===== config.mk =====
export PLATFORM = asap7
export DESIGN_NAME = tns_decoder_27
export DESIGN_NICKNAME = d
export VERILOG_FILES = /design/src/rtl/tns_decoder_27_pkg.sv /design/src/rtl/tns_decoder_27_group_sum.sv /design/src/rtl/tns_decoder_27.sv
export SDC_FILE = /design/constraint.sdc
export NUM_CORES = 1
export LEC_CHECK = 0
export BUFFER_PORTS_ARGS = -buffer_cell BUFx2_ASAP7_75t_R
export CORE_AREA = 2.5 2.5 25.5 25.7
export CORNER = TC
export CTS_BUF_LIST = BUFx4_ASAP7_75t_R BUFx8_ASAP7_75t_R
export DETAILED_ROUTE_END_ITERATION = 10
export DIE_AREA = 0 0 28 28.2
export GPL_TIMING_DRIVEN = 0
export PLACE_DENSITY = 0.55
export SKIP_CTS_REPAIR_TIMING = 1
export SYNTH_ARGS = -nofsm -noshare
export SYNTH_HDL_FRONTEND = slang
export SYNTH_SLANG_ARGS = --single-unit

===== constraint.sdc =====
# times in ps, capacitances in fF
create_clock -name clock -period 676 [get_ports clock]
set_clock_uncertainty 5 [all_clocks]
set_input_delay 101.4 -clock clock [delete_from_list [all_inputs] [get_ports clock]]
set_output_delay 101.4 -clock clock [all_outputs]
set_load 1 [all_outputs]

===== src/rtl/tns_decoder_27_pkg.sv =====
// Shared TNS constants for the 27-bit codec: codeword length, data width, bit weights.
// Weights follow the tribonacci series (1, 2, 4, 7, 13, ...) from bit 0 upward.
package tns_decoder_27_pkg;

   localparam int TNS_CW_LEN = 27;
   localparam int BLEN09     = 24;
   localparam int TNS_NGRP   = 9;

   typedef logic [BLEN09-1:0] tns_word_t;

   typedef struct packed {
      tns_word_t a;
      tns_word_t b;
      tns_word_t c;
   } tns_grp_w_t;

   // Weight of codeword bit j; each weight is the sum of the three below it.
   function automatic tns_word_t tns_bit_w(input int j);
      tns_word_t w0;
      tns_word_t w1;
      tns_word_t w2;
      tns_word_t wn;
      tns_word_t res;
      w0 = tns_word_t'(1);
      w1 = tns_word_t'(2);
      w2 = tns_word_t'(4);
      wn = '0;
      for (int i = 3; i <= j; i++) begin
         wn = w0 + w1 + w2;
         w0 = w1;
         w1 = w2;
         w2 = wn;
      end
      if (j == 0)      res = w0;
      else if (j == 1) res = w1;
      else             res = w2;
      return res;
   endfunction

   localparam tns_word_t TNS01_A = tns_bit_w(2);
   localparam tns_word_t TNS01_B = tns_bit_w(1);
   localparam tns_word_t TNS01_C = tns_bit_w(0);
   localparam tns_word_t TNS02_A = tns_bit_w(5);
   localparam tns_word_t TNS02_B = tns_bit_w(4);
   localparam tns_word_t TNS02_C = tns_bit_w(3);
   localparam tns_word_t TNS03_A = tns_bit_w(8);
   localparam tns_word_t TNS03_B = tns_bit_w(7);
   localparam tns_word_t TNS03_C = tns_bit_w(6);
   localparam tns_word_t TNS04_A = tns_bit_w(11);
   localparam tns_word_t TNS04_B = tns_bit_w(10);
   localparam tns_word_t TNS04_C = tns_bit_w(9);
   localparam tns_word_t TNS05_A = tns_bit_w(14);
   localparam tns_word_t TNS05_B = tns_bit_w(13);
   localparam tns_word_t TNS05_C = tns_bit_w(12);
   localparam tns_word_t TNS06_A = tns_bit_w(17);
   localparam tns_word_t TNS06_B = tns_bit_w(16);
   localparam tns_word_t TNS06_C = tns_bit_w(15);
   localparam tns_word_t TNS07_A = tns_bit_w(20);
   localparam tns_word_t TNS07_B = tns_bit_w(19);
   localparam tns_word_t TNS07_C = tns_bit_w(18);
   localparam tns_word_t TNS08_A = tns_bit_w(23);
   localparam tns_word_t TNS08_B = tns_bit_w(22);
   localparam tns_word_t TNS08_C = tns_bit_w(21);
   localparam tns_word_t TNS09_A = tns_bit_w(26);
   localparam tns_word_t TNS09_B = tns_bit_w(25);
   localparam tns_word_t TNS09_C = tns_bit_w(24);

   // Per-group weight set (k = 1..9); group 1 uses weight 1 for bit 0.
   function automatic tns_grp_w_t tns_grp_w(input int k);
      tns_grp_w_t gw;
      gw.a = tns_bit_w(3*k - 1);
      gw.b = tns_bit_w(3*k - 2);
      gw.c = (k == 1) ? tns_word_t'(1) : tns_bit_w(3*k - 3);
      return gw;
   endfunction

endpackage


===== src/rtl/tns_decoder_27_group_sum.sv =====
// One 3-bit TNS group: adds the weights of the set bits (combinational).
module tns_group_sum
   import tns_decoder_27_pkg::*;
(
   input  logic [2:0] bits,
   input  tns_grp_w_t w,
   output tns_word_t  psum
);

   assign psum = (bits[2] ? w.a : '0)
               + (bits[1] ? w.b : '0)
               + (bits[0] ? w.c : '0);

endmodule


===== src/rtl/tns_decoder_27.sv =====
// 27-bit TNS codeword decoder: 4-register weighted-sum pipeline with valid/ready flow control.
// Optional crosstalk-violation flag on xt_err when TNS_XTALK_CHECK_EN is defined.
module tns_decoder_27
   import tns_decoder_27_pkg::*;
(
   input  logic                  clock,
   input  logic                  rst_n,
   input  logic [TNS_CW_LEN-1:0] code_in,
   input  logic                  in_valid,
   output logic                  in_ready,
   output logic [BLEN09-1:0]     data_out,
   output logic                  out_valid,
   input  logic                  out_ready
`ifdef TNS_XTALK_CHECK_EN
   ,
   output logic                  xt_err
`endif
);

   // Handshake: a word moves on valid && ready at either port; the whole
   // pipeline freezes only while the output holds a word the sink refuses.
   logic stall;
   assign stall    = out_valid && !out_ready;
   assign in_ready = !stall;

   logic                               s1_v;
   logic [TNS_CW_LEN-1:0]              s1_code;
   logic                               s2_v;
   logic [TNS_NGRP-1:0][BLEN09-1:0]    s2_p;
   logic                               s3_v;
   logic [2:0][BLEN09-1:0]             s3_s;
   logic [TNS_NGRP-1:0][BLEN09-1:0]    grp_sum;

   for (genvar g = 0; g < TNS_NGRP; g++) begin : g_grp
      localparam tns_grp_w_t GW = tns_grp_w(g + 1);
      tns_group_sum u_grp (
         .bits (s1_code[3*g+2 -: 3]),
         .w    (GW),
         .psum (grp_sum[g])
      );
   end

   always_ff @(posedge clock or negedge rst_n) begin
      if (!rst_n) begin
         s1_v      <= 1'b0;
         s1_code   <= '0;
         s2_v      <= 1'b0;
         s2_p      <= '0;
         s3_v      <= 1'b0;
         s3_s      <= '0;
         out_valid <= 1'b0;
         data_out  <= '0;
      end else if (!stall) begin
         s1_v    <= in_valid;
         s1_code <= code_in;
         s2_v    <= s1_v;
         s2_p    <= grp_sum;
         s3_v    <= s2_v;
         for (int j = 0; j < 3; j++) begin
            s3_s[j] <= s2_p[3*j] + s2_p[3*j+1] + s2_p[3*j+2];
         end
         out_valid <= s3_v;
         data_out  <= s3_s[0] + s3_s[1] + s3_s[2];
      end
   end

`ifdef TNS_XTALK_CHECK_EN
   logic [TNS_CW_LEN-1:0] prev_code;
   logic [TNS_CW_LEN-1:0] rise;
   logic [TNS_CW_LEN-1:0] fall;
   logic                  xt_now;
   logic                  s1_xt;
   logic                  s2_xt;
   logic                  s3_xt;

   // Opposite transitions on neighbouring wires are the worst-case coupling pattern.
   assign rise   = code_in & ~prev_code;
   assign fall   = prev_code & ~code_in;
   assign xt_now = |((rise[TNS_CW_LEN-2:0] & fall[TNS_CW_LEN-1:1]) |
                     (fall[TNS_CW_LEN-2:0] & rise[TNS_CW_LEN-1:1]));

   always_ff @(posedge clock or negedge rst_n) begin
      if (!rst_n) begin
         prev_code <= '0;
         s1_xt     <= 1'b0;
         s2_xt     <= 1'b0;
         s3_xt     <= 1'b0;
         xt_err    <= 1'b0;
      end else if (!stall) begin
         if (in_valid) begin
            prev_code <= code_in;
         end
         s1_xt  <= in_valid && xt_now;
         s2_xt  <= s1_xt;
         s3_xt  <= s2_xt;
         xt_err <= s3_xt;
      end
   end
`endif

endmodule


After elaboration in Yosys (flattened, before gate mapping)
Index checks and enable logic that the tools add are counted.
Word-level totals
  memories: 0
  register bits: 343
  ROM bits: 0
  latch bits: 0
  memory bits (writable): 0
Cells by class
  shifts and indexed selects: 0
  magnitude comparators: 0
  reduce and logical (&&, ||, !) cells: 3
  bitwise logic cells: 0
  equality and inequality tests: 0
  $mul: 0
  add/subtract/negate cells: 26
  multiplexer cells: 27
  divide/modulo/power cells: 0
Operators with widths (number)
  adder 24 bit: 26
  two-way mux 17 bit: 2
  two-way mux 24 bit: 1
  two-way mux 23 bit: 1
  two-way mux 22 bit: 1
  two-way mux 21 bit: 1
  two-way mux 20 bit: 1
  two-way mux 19 bit: 1
  two-way mux 18 bit: 1
  two-way mux 9 bit: 2
  two-way mux 16 bit: 1
  two-way mux 15 bit: 1
  two-way mux 14 bit: 1
  two-way mux 13 bit: 1
  two-way mux 12 bit: 1
  two-way mux 11 bit: 1
  two-way mux 10 bit: 1
  two-way mux 8 bit: 1
  two-way mux 7 bit: 1
  two-way mux 3 bit: 2
  two-way mux 6 bit: 1
  two-way mux 5 bit: 1
  two-way mux 4 bit: 1
  logical NOT 1 bit: 2
  3 further kinds: 3

Logic depth before layout (Yosys ltp)
Gate-level depths: netlist (run 1).
  depth after elaboration: 3
  gate-level depth with buffers: 14
  depth with buffers taken out: 14

Hierarchy
A second synthesis (run 1) with hierarchy kept.
Unflattened totals
  cells, all modules: 4968
  area total of the unflattened synthesis: 634.055 um^2
Modules (own cells, without submodules)
  tns_decoder_27: area an instance 326.548 um^2, times used 1, cells an instance 2380
  tns_group_sum at g_grp[0].u_grp ...: area an instance 34.686 um^2, times used 5, cells an instance 292
  tns_group_sum at g_grp[5].u_grp ...: area an instance 33.519 um^2, times used 4, cells an instance 282

Worst setup path after synthesis (run 1)
No wires, ideal clock.
  kind: reg2reg
  from: register s2_p[104] (netlist name)
  to: register s3_s[39] (netlist name)
  buffers on the path: 0
  slack: 168.9 ps
  library setup time: 27.3 ps
  cell stages (with the launch flop): 12
  arrival time: 474.9 ps
  cell sequence: DFFASRHQNx1 INVx1 FAx1 FAx1 INVx1 MAJx2 MAJx2 OA21x2 OA22x2 OA22x2 OA211x2 OAI22x1
On the way
  word-level cells in the longest chain between the ends: 2
RTL lines
  start: declaration: line tns_decoder_27.sv:29  | logic [TNS_NGRP-1:0][BLEN09-1:0] s2_p;
  start signal: assignment: line tns_decoder_27.sv:57  | s2_p <= grp_sum;
  adder 24 bit (2 in series): line tns_decoder_27.sv:60  | s3_s[j] <= s2_p[3*j] + s2_p[3*j+1] + s2_p[3*j+2];
  end signal: indexed assignment: line tns_decoder_27.sv:60
  end: declaration: line tns_decoder_27.sv:31  | logic [2:0][BLEN09-1:0] s3_s;
Every way passes these cells.
A chain may end at the register's enable or synchronous reset.

Worst setup path after layout (run 1)
  from: register out_valid
  to: output in_ready
On the way
  word-level cells in the longest chain between the ends: 2
RTL lines
  start: declaration: line tns_decoder_27.sv:12  | output logic out_valid,
  start signal: assignment: line tns_decoder_27.sv:62  | out_valid <= s3_v;
  logical AND 1 bit: line tns_decoder_27.sv:23  | assign stall = out_valid && !out_ready;
  logical NOT 1 bit
  end: declaration: line tns_decoder_27.sv:10  | output logic in_ready,
Every way passes these cells.

==> key figures, run 1 <==
Critical path
  – Capturing element type of the critical path: output port
  – Crit-path cells: NOR2x1 -> INVx1 -> BUFx2 -> BUFx2 -> BUFx2 -> BUFx2
  – Reg2Reg Depth: 11
  – Crit Path Max Fanout: 10
  – Reg2reg start: s2_p[104]$_DFFE_PN0N_
  – Crit path buffers/inverters: 5
  – Startpoint types: flop
  – CP max stage cell: DFFASRHQNx1
  – Reg2Reg Setup Slack: 117 ps
  – Worst reg2reg endpoint: s3_s[40]$_DFFE_PN0N_
  – Worst path required time: 570 ps
  – CP max stage delay: 95 ps
  – Crit path kind: flop to output port
  – Worst EP arrival: between 500 and 600 ps
  – Top Family by Delay on Critical Path: buffers and inverters
  – CP dominant cell by count: BUFx2

Layout
  – Antenna cells: 0
  – Fin nets: 1848
  – Share of post-route cells with drive strength above 1: 37.4%
  – # fillers: 2755
  – Synth-to-layout area growth: 13.0%

GRT
  – First-pass GRT wire length: about 7500 um
  – GR Overflow Total: 0
  – Largest net degree at the start of global routing: slightly below 80
  – Number of global-route vias before repair: 12.4k
  – GRT Overall Usage: 7.55%

STA
  – Final Critical Period: 618 ps
  – Hold_ws: 12.1 ps
  – Relative slew slack: 36.7%
  – Final setup viols: 0
  – Worst setup margin: 58.2 ps
  – Max Fclk: 1620 MHz
  – Tightest Pin Transition: 203 ps
  – Hold Fails Final Rpt: 0
  – Final period utilization: 91.4%
  – RSZ-0062 raised after global routing: false
  – Number of max-slew violations in the final report: 0
  – Setup tns final: 0 ps

Route
  – Drt initial violations: 320
  – Vias/cell: 7.16
  – Total Routed Length: approximately 5000 um
  – Residual DRC: 0
  – Vias: ~14k
  – Routed Antenna Nets: 0
  – TritonRoute pass-1 iters: 4
  – WL/cell: 2.56 um

Synth
  – Synthesized cell area: 208 um2
  – Post-synth top area share: 37.7%
  – Avg Cell Area, Syn: 0.141 um2
  – Synthesized instance count: 1474
  – Synth Register Bits: 207
  – Cell variety after synth: 42
  – Synth top cells by count: 207 x DFFASRHQNx1, 178 x INVx1, 154 x AO21x1
  – Ys async rst share: 100%
  – Top FF cell, synth: DFFASRHQNx1
  – Most common cell in the synthesized netlist: DFFASRHQNx1
  – Area contributors post-synth: DFFASRHQNx1 38%, XNOR2x2 6.6%, AO21x1 6.5%
  – Share of the yosys chip area belonging to registers: 37.7%
  – Area leader, netlist: DFFASRHQNx1
  – YS warnings: 1

CTS
  – Root buffer cell: BUFx8
  – Later-pin clock latency in the skew report: 88 ps
  – Clock buffer count from CTS: 29
  – H-tree depth: 1
  – Clk sink count: 207
  – Max Buffers Root-to-Sink: 3
  – CTS tree: built
  – CTS clk-pin slew, worst paths: 14 ps

Die
  – Die Height: 28.2 um
  – Die W: 28 um
  – Core area: 527 um2
  – I/O Pins: 57
  – Die ar.: 790 um2
  – # rows: 85
  – Initial core utilization: between 30% and 40%

Outcome
  – Outcome: finished clean

Placement
  – Number of port buffers: 56
  – GPL Wtd Cong: 0.560
  – Hpwl dp: 3860 um
  – Pre-CTS setup slack: 124 ps

Worst hold path
  – Hold Crit Class: input port to async pin

Job
  – Max cap viols: 0
cell usage in the layout (no fill, tap or decap), types with 4 or more instances in the layout:
master / count
AND2x2: 107
AND3x1: 33
AND4x1: 4
AO21x1: 154
AO21x2: 4
AO221x1: 5
AOI211x1: 5
AOI21x1: 27
BUFx2: 123
BUFx3: 7
BUFx4: 9
BUFx8: 38
DFFASRHQNx1: 207
FAx1: 48
INVx1: 178
MAJx2: 49
NAND2x1: 78
NOR2x1: 63
OA211x2: 33
OA21x2: 76
OA22x2: 11
OA31x2: 9
OAI21x1: 26
OAI22x1: 11
OR2x2: 48
OR3x1: 43
OR4x1: 6
TIEHIx1: 207
XNOR2x1: 7
XNOR2x2: 86
XOR2x1: 6
XOR2x2: 53
routing by layer:
metal	wire length, um	track usage [%]
M5	108	1.15
M3	2400	15.0
M2	2090	18.7
M6	0	0
M7	0	0
M4	426	1.83
worst max path at each step:
stage,start,end,cells past startpoint
2_1_floorplan,s2_p[104]$_DFFE_PN0N_,s3_s[39]$_DFFE_PN0N_,11
3_3_place_gp,s2_p[104]$_DFFE_PN0N_,s3_s[40]$_DFFE_PN0N_,11
3_5_place_dp,s2_p[104]$_DFFE_PN0N_,s3_s[40]$_DFFE_PN0N_,11
4_1_cts,out_valid$_DFFE_PN0N_,in_ready,6
5_1_grt,out_valid$_DFFE_PN0N_,in_ready,6
6_report,out_valid$_DFFE_PN0N_,in_ready,6
registers in the layout (all words and copies together), names as in the netlist:
name and count:
data_out 24, s3_v 1, s2_p 100, s1_v 1, s3_s 52, s1_code 27, out_valid 1, s2_v 1
through the flow:
step	util, %	cells	instance area (um2)
global placement	42.9	1906	226
CTS	44.6	1960	235
global route	44.6	1960	235
detailed placement	43.1	1908	227
floorplan	-	1680	217
finish	44.6	1960	235
layout make-up:
class | instances | area (um2) | area share [%]
clock inverters | 5 | 0.394 | 0.167
tie cells | 207 | 9.05 | 3.85
clock buffers | 47 | 7.57 | 3.22
inverters | 178 | 7.79 | 3.31
multi-input cells | 1011 | 116 | 49.3
repair buffers | 58 | 5.03 | 2.14
well taps | 170 | 4.96 | 2.11
plain buffers | 77 | 5.83 | 2.48
flip-flops and latches | 207 | 78.5 | 33.4
kinds of logic after synthesis:
logic type	Yosys count	synth area share, %
simple gates	387	16.5
flops	207	37.7
compound gates	375	19.6
buf+inv	255	6.54
fa+ha+maj	97	7.80
xor+xnor	152	11.8
other cells	1	0.0210
Power of run 1 is left out: the tool's default activity adds up to more than one toggle a clock period on the data nets, which glitch-free logic cannot reach.
==> run 2: changes to the inputs <==
Settings changed: CELL_PAD_IN_SITES_DETAIL_PLACEMENT set to 1, CELL_PAD_IN_SITES_GLOBAL_PLACEMENT set to 1, PLACE_DENSITY 0.55 to 0.65, SKIP_LAST_GASP set to 1.
==> run 2 against run 1 <==
- wire length increased by 4.7%
- design area increased by 0.23%
- sequential share of layout area decreased by 0.076 points
- non-clock buffer count increased by 2
- utilization increased by 0.10 points
- flip-flop and latch count unchanged
- first-iteration DRC count increased by 7.8%
- final cell count about the same
- critical path depth unchanged
- worst setup slack improved by 4.8 ps
- via count about the same
- highest routed layer unchanged
==> key figures, run 2 (synthesis results as in run 1) <==
GRT
  – GRT busiest layer: M2 (unchanged)
  – First-pass GRT wire length: 7730 um (was 7480 um)
  – GRT Overall Usage: 7.83% (was 7.55%)
  – Largest net degree at the start of global routing: 67 (was 77)
  – M2 Use GR: 18.7% (about the same)
  – GR Overflow Total: 0 (unchanged)
  – Number of global-route vias before repair: 12.8k (was 12.4k)
  – M3 Usage GRT: 16.1% (was 15.0%)
  – Routing usage on M4: 1.92% (was 1.83%)

STA
  – Setup tns final: 0 ps (unchanged)
  – Max Fclk: 1630 MHz (was 1620 MHz)
  – Final period utilization: 90.7% (was 91.4%)
  – RSZ-0062 raised after global routing: false (unchanged)
  – Final Critical Period: 613 ps (was 618 ps)
  – Tightest Pin Transition: 188 ps (was 203 ps)
  – Number of max-slew violations in the final report: 0 (unchanged)
  – Final setup viols: 0 (unchanged)
  – Hold Fails Final Rpt: 0 (unchanged)
  – Relative slew slack: 41.1% (was 36.7%)

CTS
  – Later-pin clock latency in the skew report: 87 ps (was 88 ps)
  – H-tree depth: 1 (unchanged)
  – Clk sink count: 207 (unchanged)
  – Clock buffer count from CTS: 28 (was 29)
  – Root buffer cell: BUFx8 (unchanged)
  – CTS tree: built (unchanged)
  – Max Buffers Root-to-Sink: 3 (unchanged)
  – CTS clk-pin slew, worst paths: 14 ps (about the same)

Outcome
  – Outcome: finished clean (unchanged)

Layout
  – Synth-to-layout area growth: 13.2% (was 13.0%)
  – Final cell count without fillers: 1959 (was 1960)
  – Biggest regs: s2_p x100, s3_s x52, s1_code x27 (unchanged)
  – Most frequent cells in the layout: 207 x DFFASRHQNx1, 207 x TIEHIx1, 178 x INVx1, 154 x AO21x1, 124 x BUFx2 (was 207 x DFFASRHQNx1, 207 x TIEHIx1, 178 x INVx1, 154 x AO21x1, 123 x BUFx2)
  – Util after Layout: 44.7% (was 44.6%)
  – Largest register FFs: 100 (unchanged)
  – Largest Register: s2_p (unchanged)
  – Antenna cells: 0 (unchanged)
  – Final instance area: 236 um2 (was 235 um2)
  – Fin nets: 1849 (was 1848)
  – Share of post-route cells with drive strength above 1: 37.4% (about the same)

Critical path
  – Crit Path Max Fanout: 10 (unchanged)
  – Worst path required time: 570 ps (about the same)
  – Crit-path cells: NOR2x1 -> INVx1 -> BUFx2 -> BUFx2 -> BUFx2 -> BUFx2 (unchanged)
  – CP max stage delay: 96 ps (was 95 ps)
  – CP max stage cell: DFFASRHQNx1 (unchanged)
  – Crit path buffers/inverters: 5 (unchanged)
  – Top Family by Delay on Critical Path: buffers and inverters (unchanged)
  – CP dominant cell by count: BUFx2 (unchanged)
  – Crit path kind: flop to output port (unchanged)
  – Capturing element type of the critical path: output port (unchanged)
  – Worst EP arrival: 507 ps (was 511 ps)
  – Startpoint types: flop (unchanged)

Placement
  – Placed instance count: 1909 (was 1908)
  – Placed cell areas: 228 um2 (was 227 um2)
  – Hpwl dp: 4080 um (was 3860 um)
  – GPL Wtd Cong: 0.557 (was 0.560)
  – Number of port buffers: 56 (unchanged)

Die
  – Die Height: 28.2 um (unchanged)
  – Initial core utilization: 39.5% (unchanged)
  – # rows: 85 (unchanged)
  – I/O Pins: 57 (unchanged)
  – Die ar.: 790 um2 (unchanged)
  – Die W: 28 um (unchanged)
  – Core area: 527 um2 (unchanged)

Route
  – WL/cell: 2.68 um (was 2.56 um)
  – Residual DRC: 0 (unchanged)
  – Drt initial violations: 345 (was 320)
  – Total Routed Length: 5250 um (was 5020 um)
  – TritonRoute pass-1 iters: 3 (was 4)
  – Vias/cell: 7.15 (was 7.16)
  – Vias: 14.0k (about the same)
  – Routed Antenna Nets: 0 (unchanged)

Job
  – Max cap viols: 0 (unchanged)

Worst hold path
  – Hold Crit Class: input port to async pin (unchanged)
-- run 2: per-layer routing --
layer,vias up,part of all wire (%),wire [um]
M3,569,49,2560
M6,0,0,0
M1,5082,-,-
M4,70,8.3,437
M7,-,0,0
M2,8295,41,2150
M5,0,1.9,101
-- run 2: final cells by class --
cell class | instances | area (um2)
fillers | 3330 | 291
repair buffers | 60 | 5.54
well taps | 170 | 4.96
multi-input cells | 1011 | 116
clock buffers | 47 | 7.57
tie cells | 207 | 9.05
clock inverters | 2 | 0.423
plain buffers | 77 | 5.83
flip-flops and latches | 207 | 78.5
inverters | 178 | 7.79
-- run 2: worst reg2reg max path: stages, from the launching register on --
cell	delay, ps
DFFASRHQNx1	79
INVx1	28
FAx1	135
FAx1	55
INVx1	26
MAJx2	33
MAJx2	31
OA21x2	28
OA22x2	32
OA21x2	33
XOR2x2	37
AO21x1	18
-- run 2: worst paths after layout --
path                                            start                       to  slack [ps]  cells past startpoint
worst min register to register       s3_v$_DFFE_PN0N_    out_valid$_DFFE_PN0N_          51                      1
min in group clock                        code_in[21]  s1_code[21]$_DFFE_PN0N_          29                      2
worst max register to register  s2_p[104]$_DFFE_PN0N_     s3_s[40]$_DFFE_PN0N_         114                     11
worst max-delay path            out_valid$_DFFE_PN0N_                 in_ready          63                      6
worst min-delay path                            rst_n    s2_p[134]$_DFFE_PN0N_          23                      2
max in group asynchronous                       rst_n  s1_code[26]$_DFFE_PN0N_         482                      4
-- run 2: stage by stage --
stage	setup WS, ps	hold WS [ps]
after floorplan	169	48.2
after global placement	127	50.0
after detailed placement	121	50.5
after CTS	54.6	1.10
after global routing	36.4	16.3
final	62.9	22.9
Power of run 2 is left out for the same reason.
